==> config.mk <==
export PLATFORM = ihp-sg13g2
export DESIGN_NAME = csa_tree_pipe
export DESIGN_NICKNAME = d
export VERILOG_FILES = /design/src/rtl/csa_tree_pipe.sv
export SDC_FILE = /design/constraint.sdc
export NUM_CORES = 1
export LEC_CHECK = 0
export ABC_CLOCK_PERIOD_IN_PS = 1400
export BUFFER_PORTS_ARGS = -buffer_cell sg13g2_buf_2
export CAP_MARGIN = 15
export CORE_MARGIN = 20
export CORE_UTILIZATION = 42
export CTS_BUF_LIST = sg13g2_buf_4 sg13g2_buf_8 sg13g2_buf_16
export CTS_CLUSTER_DIAMETER = 120
export DETAILED_ROUTE_END_ITERATION = 12
export PLACE_DENSITY = 0.64
export SLEW_MARGIN = 20
export SYNTH_ARGS = -nofsm -noshare
export SYNTH_HDL_FRONTEND = slang
export SYNTH_SLANG_ARGS = --single-unit
==> constraint.sdc <==
create_clock -name clk -period 1.4 [get_ports clk]
set_input_delay 0.28 -clock clk [delete_from_list [all_inputs] [get_ports clk]]
set_output_delay 0.28 -clock clk [all_outputs]
set_load 0.02 [all_outputs]
==> src/rtl/csa_tree_pipe.sv <==
// csa_tree_pipe: pipelined Wallace 3:2 compressor tree summing NOPS unsigned operands.
// Define CSA_TREE_CS_OUT_EN to drop the final adder and expose out_s/out_c.
module csa_tree_pipe #(
  parameter  int NN   = 16,
  parameter  int NOPS = 4,
  localparam int OW   = NN + $clog2(NOPS)
) (
  input  logic               clk,
  input  logic               rst_n,
  input  logic [NOPS*NN-1:0] in_data,
  input  logic               in_valid,
  output logic               in_ready,
`ifdef CSA_TREE_CS_OUT_EN
  output logic [OW-1:0]      out_s,
  output logic [OW-1:0]      out_c,
`else
  output logic [OW-1:0]      out_sum,
`endif
  output logic               out_valid,
  input  logic               out_ready
);

  function automatic int nrows(input int l);
    int r;
    r = NOPS;
    for (int i = 0; i < l; i++)
      r = 2 * (r / 3) + r % 3;
    return r;
  endfunction

  function automatic int nlayers();
    int r;
    int n;
    r = NOPS;
    n = 0;
    for (int i = 0; i < 8; i++)
      if (r > 2) begin
        r = 2 * (r / 3) + r % 3;
        n++;
      end
    return n;
  endfunction

  localparam int NL = nlayers();

  typedef logic [OW-1:0] row_t;

  row_t        lin [NOPS];
  row_t        src [NOPS];
  row_t        nx  [1:NL][NOPS];
  row_t        st  [1:NL][NOPS];
  logic [NL:1] vld;
  logic        stall;

  assign stall    = out_valid && !out_ready;
  assign in_ready = !stall;

  always_comb
    for (int k = 0; k < NOPS; k++)
      lin[k] = {{(OW-NN){1'b0}}, in_data[k*NN +: NN]};

  // Layer l compresses the registered rows of layer l-1 (or the inputs).
  always_comb begin
    int   r;
    int   g;
    row_t a;
    row_t b;
    row_t c;
    r = 0;
    g = 0;
    a = '0;
    b = '0;
    c = '0;
    src = lin;
    for (int l = 1; l <= NL; l++)
      for (int k = 0; k < NOPS; k++)
        nx[l][k] = '0;
    for (int l = 1; l <= NL; l++) begin
      r = nrows(l - 1);
      g = r / 3;
      for (int k = 0; k < NOPS / 3; k++)
        if (k < g) begin
          a = src[3*k];
          b = src[3*k+1];
          c = src[3*k+2];
          nx[l][2*k]   = a ^ b ^ c;
          nx[l][2*k+1] = ((a & b) | (a & c) | (b & c)) << 1;
        end
      for (int j = 0; j < 2; j++)
        if (j < r % 3)
          nx[l][2*g+j] = src[3*g+j];
      src = st[l];
    end
  end

  always_ff @(posedge clk or negedge rst_n)
    if (!rst_n) begin
      vld <= '0;
      for (int l = 1; l <= NL; l++)
        for (int k = 0; k < NOPS; k++)
          st[l][k] <= '0;
    end else if (!stall) begin
      vld[1] <= in_valid;
      for (int l = 2; l <= NL; l++)
        vld[l] <= vld[l-1];
      st <= nx;
    end

`ifdef CSA_TREE_CS_OUT_EN
  assign out_s     = st[NL][0];
  assign out_c     = st[NL][1];
  assign out_valid = vld[NL];
`else
  always_ff @(posedge clk or negedge rst_n)
    if (!rst_n) begin
      out_sum   <= '0;
      out_valid <= 1'b0;
    end else if (!stall) begin
      out_sum   <= st[NL][0] + st[NL][1];
      out_valid <= vld[NL];
    end
`endif

endmodule
Word-level counts from Yosys, hierarchy flattened

Cells that the tools add are included.

Input port bits: 68
Register bits after elaboration: 104
Output and inout bits: 20
Word-level logic and storage cells: 26

Reduce and logical (&&, ||, !) cells: 3
Bitwise gates (word level): 14
$add $sub $neg: 1

Operators with widths:

| kind                          | number |
|---|---|
| bitwise AND 16 bit            | 4 |
| bitwise OR 17 bit             | 2 |
| bitwise OR 16 bit             | 2 |
| bitwise XOR 16 bit            | 2 |
| adder 18 bit                  | 1 |
| bitwise XOR 18 x 16 -> 18 bit | 1 |
| bitwise AND 16 x 17 -> 17 bit | 1 |
| bitwise AND 17 x 16 -> 17 bit | 1 |
| bitwise XOR 16 x 17 -> 17 bit | 1 |
| zero test 1 bit               | 2 |
| logical AND 1 bit             | 1 |

Logic depth before layout (Yosys ltp)

Gate-level depths: netlist of run 1.

Word-level depth: 3
Depth in mapped cells: 11
Gate-level depth less buffers: 9

Worst setup path after synthesis of run 1

OpenSTA, ideal clock, no wires.

Path kind: reg-to-reg
Start point: register st, in the netlist src[61]
End point: register out_sum[16]
Library setup time: 132 ps
Path buffers: 2
Setup slack: -134 ps
Arrival time: 1402 ps
Data required time: 1268 ps
Cell stages (with the launch flop): 12
Clock period less this slack: 1534 ps
Cells stage by stage: dfrbpq_1 -> buf_8 -> a22oi_1 -> o21ai_1 -> nor4_2 -> o21ai_1 -> buf_4 -> a221oi_1 -> nor2_1 -> a221oi_1 -> xnor2_1 -> a21oi_1

Word-level cells in the longest chain between the ends: 1

RTL lines:

| item                   | line | source |
|---|---|---|
| start, declared        | 51   | `row_t st [1:NL][NOPS];` |
| start signal, assigned | 106  | `st <= nx;` |
| adder 18 bit           | 119  | `out_sum <= st[NL][0] + st[NL][1];` |
| end signal, assigned   | 119  |  |
| end, declared          | 17   | `output logic [OW-1:0] out_sum,` |

Every way passes these cells.
A chain may end at the register's enable or synchronous reset.

Worst setup path in the final report of run 1

Start point: register st, in the netlist src[61]
End point: register out_sum[10]

Same word-level chain as after synthesis.

==> out/qor.txt, run 1 <==
FP Rows -> 40
Layout area overhead -> 25.1%
Finish-stage setup viols -> 10
vias in the first global route -> 4661
# Max-Cap Violations -> 0
first-pass GRT wire length -> 29100 µm
setup ws final -> -0.207 ns
Avg WL per Cell -> 23.9 µm
Synth Register Bits -> 102
status -> finished, violations left
TritonCTS Buffers -> 17
Clock Tree Buf Depth -> 2
VDD IR max -> 18200 µV
RD Place Congestion -> 0.512
Reg clk slew, reported paths -> 0.03 ns
Die ar. -> 0.0376 mm²
Synth Area per Inst -> 17.4 µm²
TritonCTS Sinks -> 102
critical path class -> register to register
GRT Util Overall -> 6.72%
Final Util -> 53.6%
Startpoint Class -> register
Slew HR -> 90.5%
largest net degree at the start of global routing -> 17
Yosys cell types -> 29
CTS tree -> built
pins over their fanout limit -> 1
final period utilization -> 115%
Top FF cell, synth -> dfrbpq_1
dpl hpwl -> 14400 µm
total power draw -> 12.4 mW
1st-pass router iterations -> 4
Mapped Area -> 0.00996 mm²
Synth Instances -> 572
Critical Path AT -> 1.78 ns
Synth warnings -> 1
Setup WS pre-CTS -> -0.226 ns
Layout Skew -> 0.00600 ns
violated checks -> max-fanout violations, negative setup slack
PwrDens -> 994 mW/mm²
CP Max Fanout -> 4
routed via count -> 4506
io pins -> 88
die width -> 194 µm
number of well taps -> 0
area leader, netlist -> dfrbpq_1
Starting Density -> 42.9%
Final Hold Vio Count -> 0
Max Slew Vio Count -> 0
dpl cells -> 740
RSZ-0062 raised after global routing -> true
worst slew pin tran -> 0.239 ns
Critical Path RT -> 1.57 ns
die height -> 194 µm
post-route ant nets -> 0
Core Box Area -> 0.0232 mm²
ratio of cells with drive above 1 in the final layout -> 20.3%
Root Buffer -> buf_8
CTS H-tree depth -> 4
WL final -> 18700 µm
synthesized net count -> 640
antenna cells -> 0
Synth top area share -> 50.2%
DR vias/cell -> 5.76
max frequency -> 622 MHz
nets@finish -> 842
GRT overflow -> 0
CP Capture Type -> register
synth top area cells -> dfrbpq_1, xnor2_1, o21ai_1
Seq/Total Area, Yosys -> 50.2%
initial antenna violation count -> 0
final hold slack -> 0.171 ns
Commonest cells post-synth -> dfrbpq_1, o21ai_1, xnor2_1
DRT iter0 DRCs -> 157
most numerous cell in the Yosys netlist -> dfrbpq_1
DRC violations left -> 0
Hold Crit Class -> primary input to register
Non-Filler Instances -> 782
P_leak -> 754 nW
minimum clock period -> 1.61 ns
# port buffers -> 87
insertion delay to the later sink of the worst-skew pair -> 0.30 ns
-- registers in the layout, summed over array words and instances (netlist names) --
signal,cells
st,48
src,33
out_sum,18
vld,2
out_valid,1
-- final timing paths --
check                             from           to  slack [ns]  cells after the start
max                            src[61]  out_sum[10]       -0.21                     12
min                        in_data[59]      st[101]        0.17                      2
max reg2reg                    src[61]  out_sum[10]       -0.21                     12
min reg2reg                    src[54]      src[54]        0.28                      2
max in group asynchronous        rst_n      st[132]        0.75                      3
min in group asynchronous        rst_n       vld[2]        0.26                      1
-- per-stage QoR --
| step | area (µm²) | setup TNS, ns |
|---|---|---|
| 6_report | 12500 | -1.29 |
| 5_1_grt | 12500 | -2.41 |
| 4_1_cts | 12400 | -1.13 |
| 3_5_place_dp | 11500 | -1.31 |
| 3_3_place_gp | 11500 | -0.552 |
| 2_1_floorplan | 9980 | -0.239 |
-- metal layers --
| metal | part of all wire (%) | up-vias | wire length (µm) | GRT usage (%) |
|---|---|---|---|---|
| Metal1 | - | 2449 | - | - |
| Metal2 | 58 | 1988 | 10800 | 17.6 |
| Metal3 | 41 | 69 | 7580 | 10.1 |
| Metal4 | 1.9 | 0 | 351 | 0.0240 |
| Metal5 | 0 | - | 0 | 0 |
-- power by group --
part | total [mW] | internal, mW | switching (mW)
registers | 5.93 | 5.34 | 0.583
logic | 3.86 | 1.94 | 1.92
clock network | 2.59 | 1.73 | 0.862
-- kinds of logic (layout without fill, tap and decap cells) --
group | after synthesis | after routing | synth area share (%)
DFF | 102 | 102 | 50.2
buffers and inverters | 44 | 254 | 3.86
muxes | 21 | 21 | 3.83
xor gates and xnor gates | 94 | 94 | 13.7
and+or+nand+nor | 162 | 162 | 13.6
AOI/OAI and AO/OA | 149 | 149 | 14.8
-- cell type report --
type                    count  area, µm²
multi-input cells         426       4650
fillers                  1302      10800
flip-flops and latches    102       5010
inverters                  10       56.2
repair buffers            217       1930
clock buffers              17        749
clock inverters            10       54.4
-- timing repair --
item	CTS	global route
gates resized for setup	15	11
hold endpoints to repair	0	0
endpoints found under the setup margin	10	13
setup buffers	17	5
hold buffers	0	0
pin swaps	34	16
-- worst max-delay path: stages, from the launching register on --
cell and delay, ns:
dfrbpq_2 0.20, buf_1 0.08, o21ai_1 0.10, o21ai_1 0.16
buf_2 0.12, buf_1 0.06, or3_2 0.18, a22oi_1 0.16
nand2_1 0.10, a21oi_2 0.09, buf_1 0.09, xnor2_1 0.09
a21oi_1 0.07
-- layout by cell type (no fill, tap or decap), types with 5 or more instances in the layout --
cell,count
nand3_1,5
dfrbpq_1,93
o21ai_1,62
buf_16,16
nor3_1,28
dfrbpq_2,9
nor2_1,51
buf_2,105
inv_1,19
and2_1,6
or3_1,6
a21oi_1,48
a21oi_2,5
buf_1,100
nand2_1,46
xor2_1,38
buf_8,10
xnor2_1,56
a21o_1,28
mux2_1,21
Note: power is estimated with default switching activity, not from simulation.
==> inputs of run 2 (changes only) <==
--- a/config.mk
+++ b/config.mk
@@ -13,6 +13,7 @@
 export CTS_BUF_LIST = sg13g2_buf_4 sg13g2_buf_8 sg13g2_buf_16
 export CTS_CLUSTER_DIAMETER = 120
 export DETAILED_ROUTE_END_ITERATION = 12
+export GPL_TIMING_DRIVEN = 0
 export PLACE_DENSITY = 0.64
 export SLEW_MARGIN = 20
 export SYNTH_ARGS = -nofsm -noshare
==> run 2 against run 1 <==
Register-to-register slack worse by 0.17 ns. Flip-flop and latch count stayed put. The run still ends with max-fanout violations, negative setup slack unresolved. Count of clock-buffer cells in the layout did not move. Sequential share of layout area shrank 0.14 points. Clock skew is 0.0047 ns higher. Critical path type unchanged. Non-clock buffer count is 14 lower.
==> out/qor.txt, run 2 (synthesized netlist as in run 1, its figures left out) <==
instance count on the critical path -> 11 (-1)
dpl cells -> 696 (-5.9%)
TritonCTS Buffers -> 17 (unchanged)
dpl hpwl -> 16500 µm (+14%)
Non-Filler Instances -> 768 (-1.8%)
Layout Skew -> 0.0107 ns (+0.00473 ns)
Root Buffer -> buf_8
Largest register FFs -> 48 (unchanged)
initial antenna violation count -> 0 (unchanged)
largest net degree at the start of global routing -> 17 (unchanged)
VDD IR max -> 12900 µV (-29%)
R2R Setup Slk -> -0.38 ns (-0.17 ns)
# Max-Cap Violations -> 0 (unchanged)
CP max-delay cell -> o21ai_1
most frequent cells in the layout -> buf_2, dfrbpq_1, buf_1, o21ai_1, xnor2_1
Die ar. -> 0.0376 mm² (unchanged)
RR Startpoint -> src[43]
Starting Density -> 42.9% (unchanged)
Critical Path RT -> 1.58 ns (about the same)
1st-pass router iterations -> 4 (unchanged)
Register Area -> 0.00502 mm² (+0.11%)
Clock Tree Buf Depth -> 2 (unchanged)
Metal3 routed WL -> 8910 µm (+18%)
io pins -> 88 (unchanged)
Final Hold Vio Count -> 0 (unchanged)
CTS H-tree depth -> 4 (unchanged)
P_leak -> 755 nW (about the same)
Avg WL per Cell -> 28.3 µm (+18%)
Hold Crit Start -> in_data[48]
post-route ant nets -> 0 (unchanged)
WL final -> 21700 µm (+16%)
nets@finish -> 828 (-1.7%)
R2R depth -> 11 (-1)
most used cell, CP -> o21ai_1
RD Place Congestion -> 0.512 (about the same)
Core Box Area -> 0.0232 mm² (unchanged)
total power draw -> 12.6 mW (+1.8%)
CTS tree -> built
Most flops, register -> st
violated checks -> max-fanout violations, negative setup slack
DRT iter0 DRCs -> 234 (+49%)
CP Capture Type -> register
Metal4 wire length -> 892 µm (+150%)
Max stage delay on crit path -> 0.26 ns (+0.06 ns)
status -> finished, violations left
minimum clock period -> 1.78 ns (+0.170 ns)
first-pass GRT wire length -> 32700 µm (+12%)
Startpoint Class -> register
DRC violations left -> 0 (unchanged)
critical path class -> register to register
Finish-stage setup viols -> 11 (+1)
insertion delay to the later sink of the worst-skew pair -> 0.31 ns (about the same)
Layout area overhead -> 25.7%
Setup WS pre-CTS -> -0.521 ns (-0.295 ns)
die width -> 194 µm (unchanged)
setup_tns -> -2.33 ns (-1.04 ns)
final period utilization -> 127% (+12 points)
TritonCTS Sinks -> 102 (unchanged)
Min-Delay Endpoint -> st[90]
setup ws final -> -0.377 ns (-0.170 ns)
final instance area -> 0.0125 mm² (+0.47%)
Max Slew Vio Count -> 0 (unchanged)
DP Area -> 0.0110 mm² (-3.7%)
Hold Crit Class -> primary input to register
PwrDens -> 1010 mW/mm² (+1.3%)
FP Rows -> 40 (unchanged)
WHS Path Cells -> 2 (unchanged)
fill count -> 1295 (-0.54%)
cell family with most CP delay -> compound AO/OA/AOI/OAI gates
routed via count -> 4622 (+2.6%)
antenna cells -> 0 (unchanged)
CP Max Fanout -> 6 (+2)
pins over their fanout limit -> 1 (unchanged)
Reg clk slew, reported paths -> 0.03 ns (about the same)
# port buffers -> 87 (unchanged)
wire length on Metal2 -> 11800 µm (+9.8%)
number of well taps -> 0 (unchanged)
hold buffer count at CTS -> 0 (unchanged)
vias in the first global route -> 4708 (+1.0%)
crit path cell chain -> a22oi_1 -> o21ai_1 -> nor4_2 -> o21ai_1 -> buf_4 -> a221oi_1 -> nor2_1 -> a221oi_1 -> buf_2 -> o21ai_1 -> a21o_1
Slew HR -> 87.8% (-2.6 points)
most common cell after layout, fill and taps aside -> buf_2
CP Buf/Inv Count -> 2 (-2)
GRT overflow -> 0 (unchanged)
worst slew pin tran -> 0.305 ns (+0.0657 ns)
ratio of cells with drive above 1 in the final layout -> 21.5% (+1.2 points)
DR vias/cell -> 6.02 (+4.4%)
max frequency -> 563 MHz (-9.6%)
die height -> 194 µm (unchanged)
RSZ-0062 raised after global routing -> true
area of the multi-input gates -> 0.00466 mm² (+0.12%)
worst r2r dst -> out_sum[17]
final hold slack -> 0.164 ns (-0.00736 ns)
Final Util -> 53.9% (+0.25 points)
Critical Path AT -> 1.96 ns (+0.18 ns)
GRT Util Overall -> 7.86% (+1.1 points)
-- run 2: cell types whose count changed in the layout (fill, tap and decap cells not counted), moves of 3 or more --
cell,previous run,this run
buf_1,100,85
buf_16,16,21
buf_2,105,101
buf_4,3,8
buf_8,10,5
dfrbpq_1,93,90
dfrbpq_2,9,12
-- run 2: what timing repair did --
item / 4_1_cts / 5_1_grt
cloned: 0 / 0
pin swaps: 34 / 32
setup buffers: 36 / 23
setup endpoints to repair: 69 / 69
gates resized for setup: 43 / 36
-- run 2: worst max-delay path by stage --
stage | startpoint | endpoint | slack [ns]
global route | src[43] | out_sum[17] | -0.46
CTS | src[61] | out_sum[17] | -0.30
floorplan | src[60] | out_sum[16] | -0.12
global placement | rst_n | st[114] | -0.42
finish | src[43] | out_sum[17] | -0.38
detailed placement | out_ready | in_ready | -0.52
-- run 2: layer usage --
layer / share of wire [%] / GRT usage [%]
Metal2: 54 / 20.2
Metal3: 41 / 11.8
Metal4: 4.1 / 0.444
Metal5: 0.37 / 0
-- run 2: layout make-up --
cell class / count / area share (%)
Multi-Input combinational cell: 426 / 37.2
Sequential cell: 102 / 40.1
Clock buffer: 17 / 5.99
Clock inverter: 10 / 0.435
Inverter: 10 / 0.536
Buffer: 27 / 2.32
Timing Repair Buffer: 176 / 13.4
-- run 2: where the power goes --
group	internal [mW]	switching [mW]
Sequential	5.35	0.559
Combinational	2.00	2.09
Clock	1.73	0.879
-- run 2: worst reg2reg max path, stage delays in order, from the launching register on --
cell	delay, ns
dfrbpq_2	0.22
a22oi_1	0.12
o21ai_1	0.26
nor4_2	0.10
o21ai_1	0.13
buf_4	0.14
a221oi_1	0.08
nor2_1	0.14
a221oi_1	0.11
buf_2	0.12
o21ai_1	0.13
a21o_1	0.14
==> inputs of run 3 (changes only) <==
--- a/config.mk
+++ b/config.mk
@@ -5,7 +5,7 @@
 export SDC_FILE = /design/constraint.sdc
 export NUM_CORES = 1
 export LEC_CHECK = 0
-export ABC_CLOCK_PERIOD_IN_PS = 1400
+export ABC_CLOCK_PERIOD_IN_PS = 2000
 export BUFFER_PORTS_ARGS = -buffer_cell sg13g2_buf_2
 export CAP_MARGIN = 15
 export CORE_MARGIN = 20
@@ -14,7 +14,8 @@
 export CTS_CLUSTER_DIAMETER = 120
 export DETAILED_ROUTE_END_ITERATION = 12
 export GPL_TIMING_DRIVEN = 0
-export PLACE_DENSITY = 0.64
+export PLACE_DENSITY = 0.62
+export SKIP_CTS_REPAIR_TIMING = 1
 export SLEW_MARGIN = 20
 export SYNTH_ARGS = -nofsm -noshare
 export SYNTH_HDL_FRONTEND = slang
==> constraint.sdc (replaced) <==
create_clock -name clk -period 2 [get_ports clk]
set_input_delay 0.4 -clock clk [delete_from_list [all_inputs] [get_ports clk]]
set_output_delay 0.4 -clock clk [all_outputs]
set_load 0.02 [all_outputs]
==> run 3 against run 2 <==
The run ends with max-fanout violations unresolved. Setup slack better by 0.57 ns. Combinational power shrank 39%. First-iteration DRC count fell by 43%. Register-to-register slack improved by 0.66 ns. Flip-flop and latch count did not move. Die area unchanged. Final cell count shrank 5.9%.
==> out/qor.txt, run 3 (synthesized netlist as in run 1, its figures left out) <==
status -> finished, violations left
violated checks -> max-fanout violations
GRT overflow -> 0 (unchanged)
cell family with most CP delay -> buffers and inverters
# Max-Cap Violations -> 0 (unchanged)
DRC violations left -> 0 (unchanged)
Setup WS pre-CTS -> -0.168 ns (+0.353 ns)
Top Metal Used -> Metal4
WL final -> 20400 µm (-6.1%)
most common cell after layout, fill and taps aside -> dfrbpq_1
largest net degree at the start of global routing -> 17 (unchanged)
pins over their fanout limit -> 1 (unchanged)
minimum clock period -> 1.80 ns
Max Slew Vio Count -> 0 (unchanged)
CP Max Fanout -> 8 (+2)
nets@finish -> 783 (-5.4%)
final hold slack -> 0.282 ns (+0.118 ns)
RD Place Congestion -> 0.513 (+0.29%)
Core Box Area -> 0.0232 mm² (unchanged)
vias in the first global route -> 4519 (-4.0%)
insertion delay to the later sink of the worst-skew pair -> 0.30 ns (about the same)
final period utilization -> 90.2%
crit path cell chain -> nor2b_1 -> buf_1 -> buf_2 -> inv_2 -> buf_4 -> buf_1 -> buf_2 -> buf_2
io pins -> 88 (unchanged)
most used cell, CP -> buf_2
worst slew pin tran -> 0.299 ns (-0.00606 ns)
Hold Crit Class -> register to register
setup_tns -> 0 ns (+2.33 ns)
CTS tree -> built
GRT Util Overall -> 7.53% (-0.33 points)
Startpoint Class -> register
P_leak -> 784 nW (+4.0%)
DRT iter0 DRCs -> 133 (-43%)
Metal4 wire length -> 916 µm (+2.7%)
TritonCTS Buffers -> 17 (unchanged)
antenna cells -> 0 (unchanged)
Clock Tree Buf Depth -> 2 (unchanged)
number of well taps -> 0 (unchanged)
CP Buf/Inv Count -> 7 (+5)
Most flops, register -> st
post-route ant nets -> 0 (unchanged)
most frequent cells in the layout -> dfrbpq_1, buf_2, o21ai_1, buf_1, xnor2_1
Die ar. -> 0.0376 mm² (unchanged)
die height -> 194 µm (unchanged)
Largest register FFs -> 48 (unchanged)
TritonCTS Sinks -> 102 (unchanged)
FP Rows -> 40 (unchanged)
Max stage delay on crit path -> 0.17 ns (-0.09 ns)
CP Capture Type -> primary output
initial antenna violation count -> 0 (unchanged)
wire length on Metal2 -> 10800 µm (-8.6%)
die width -> 194 µm (unchanged)
area of the multi-input gates -> 0.00458 mm² (-1.7%)
Reg clk slew, reported paths -> 0.03 ns (about the same)
fill count -> 1322 (+2.1%)
DR vias/cell -> 6.07 (+0.78%)
setup ws final -> 0.196 ns (+0.573 ns)
critical path class -> register to primary output
Critical Path RT -> 1.60 ns (+0.02 ns)
# port buffers -> 87 (unchanged)
Metal3 routed WL -> 8660 µm (-2.8%)
Root Buffer -> buf_8
routed via count -> 4385 (-5.1%)
total power draw -> 8.38 mW (-34%)
VDD IR max -> 5080 µV (-60%)
ratio of cells with drive above 1 in the final layout -> 16.5% (-5.0 points)
CP max-delay cell -> dfrbpq_1
Starting Density -> 42.9% (unchanged)
Final Hold Vio Count -> 0 (unchanged)
Finish-stage setup viols -> 0 (-11)
PwrDens -> 708 mW/mm² (-30%)
max frequency -> 554 MHz
1st-pass router iterations -> 4 (unchanged)
CTS H-tree depth -> 4 (unchanged)
Final Util -> 51.0% (-2.9 points)
Critical Path AT -> 1.40 ns (-0.56 ns)
RSZ-0062 raised after global routing -> false
Layout area overhead -> 18.8%
Register Area -> 0.00500 mm² (-0.43%)
Avg WL per Cell -> 28.2 µm (-0.27%)
first-pass GRT wire length -> 31200 µm (-4.5%)
dpl hpwl -> 16300 µm (-0.89%)
Layout Skew -> 0.0133 ns (+0.00253 ns)
Slew HR -> 88.1% (+0.24 points)
## run 3: cell count changes in the layout (fill, tap and decap cells not counted), sizes merged
cell	delta
buf	-45
## run 3: power by group
group          switching [mW]  internal (mW)  total [mW]
Sequential              0.350           3.72        4.07
Combinational            1.32           1.17        2.49
Clock                   0.598           1.21        1.81
Total                    2.27           6.11        8.38
## run 3: layout make-up
type                            instances  share of cell area, %
Sequential cell                       102                   42.2
Multi-Input combinational cell        426                   38.7
Timing Repair Buffer                  125                   9.09
Buffer                                 33                   2.73
Clock buffer                           17                   6.33
Clock inverter                         10                  0.460
Inverter                               10                  0.475
## run 3: metal layers
| metal | track usage, % | vias to the layer above |
|---|---|---|
| Metal1 | - | 2335 |
| Metal2 | 19.6 | 1953 |
| Metal3 | 11.2 | 97 |
| Metal4 | 0.216 | 0 |
| Metal5 | 0 | - |
## run 3: path summary, 6_finish.rpt
path,to,startpoint,cells after the start,slack [ns]
setup / recovery,in_ready,out_valid,8,0.20
hold / removal,out_sum[2],out_sum[2],2,0.28
setup reg to reg,out_sum[16],src[61],11,0.28
hold reg to reg,out_sum[2],out_sum[2],2,0.28
max in group asynchronous,st[114],rst_n,4,1.00
min in group asynchronous,st[141],rst_n,2,0.42
## run 3: worst reg2reg max path: cells and delay by family, from the launching register on
family / cells / stage delay [ns]
AND/OR/NAND/NOR: 2 / 0.23
AO/OA/AOI/OAI: 6 / 0.85
buffers and inverters: 2 / 0.18
flip-flops: 1 / 0.18
XOR/XNOR: 1 / 0.16
## run 3: through the flow
step | area [µm²] | cells
3_5_place_dp | 11000 | 697
2_1_floorplan | 9960 | 572
4_1_cts | 11800 | 724
3_3_place_gp | 10700 | 659
6_report | 11800 | 723
5_1_grt | 11800 | 723
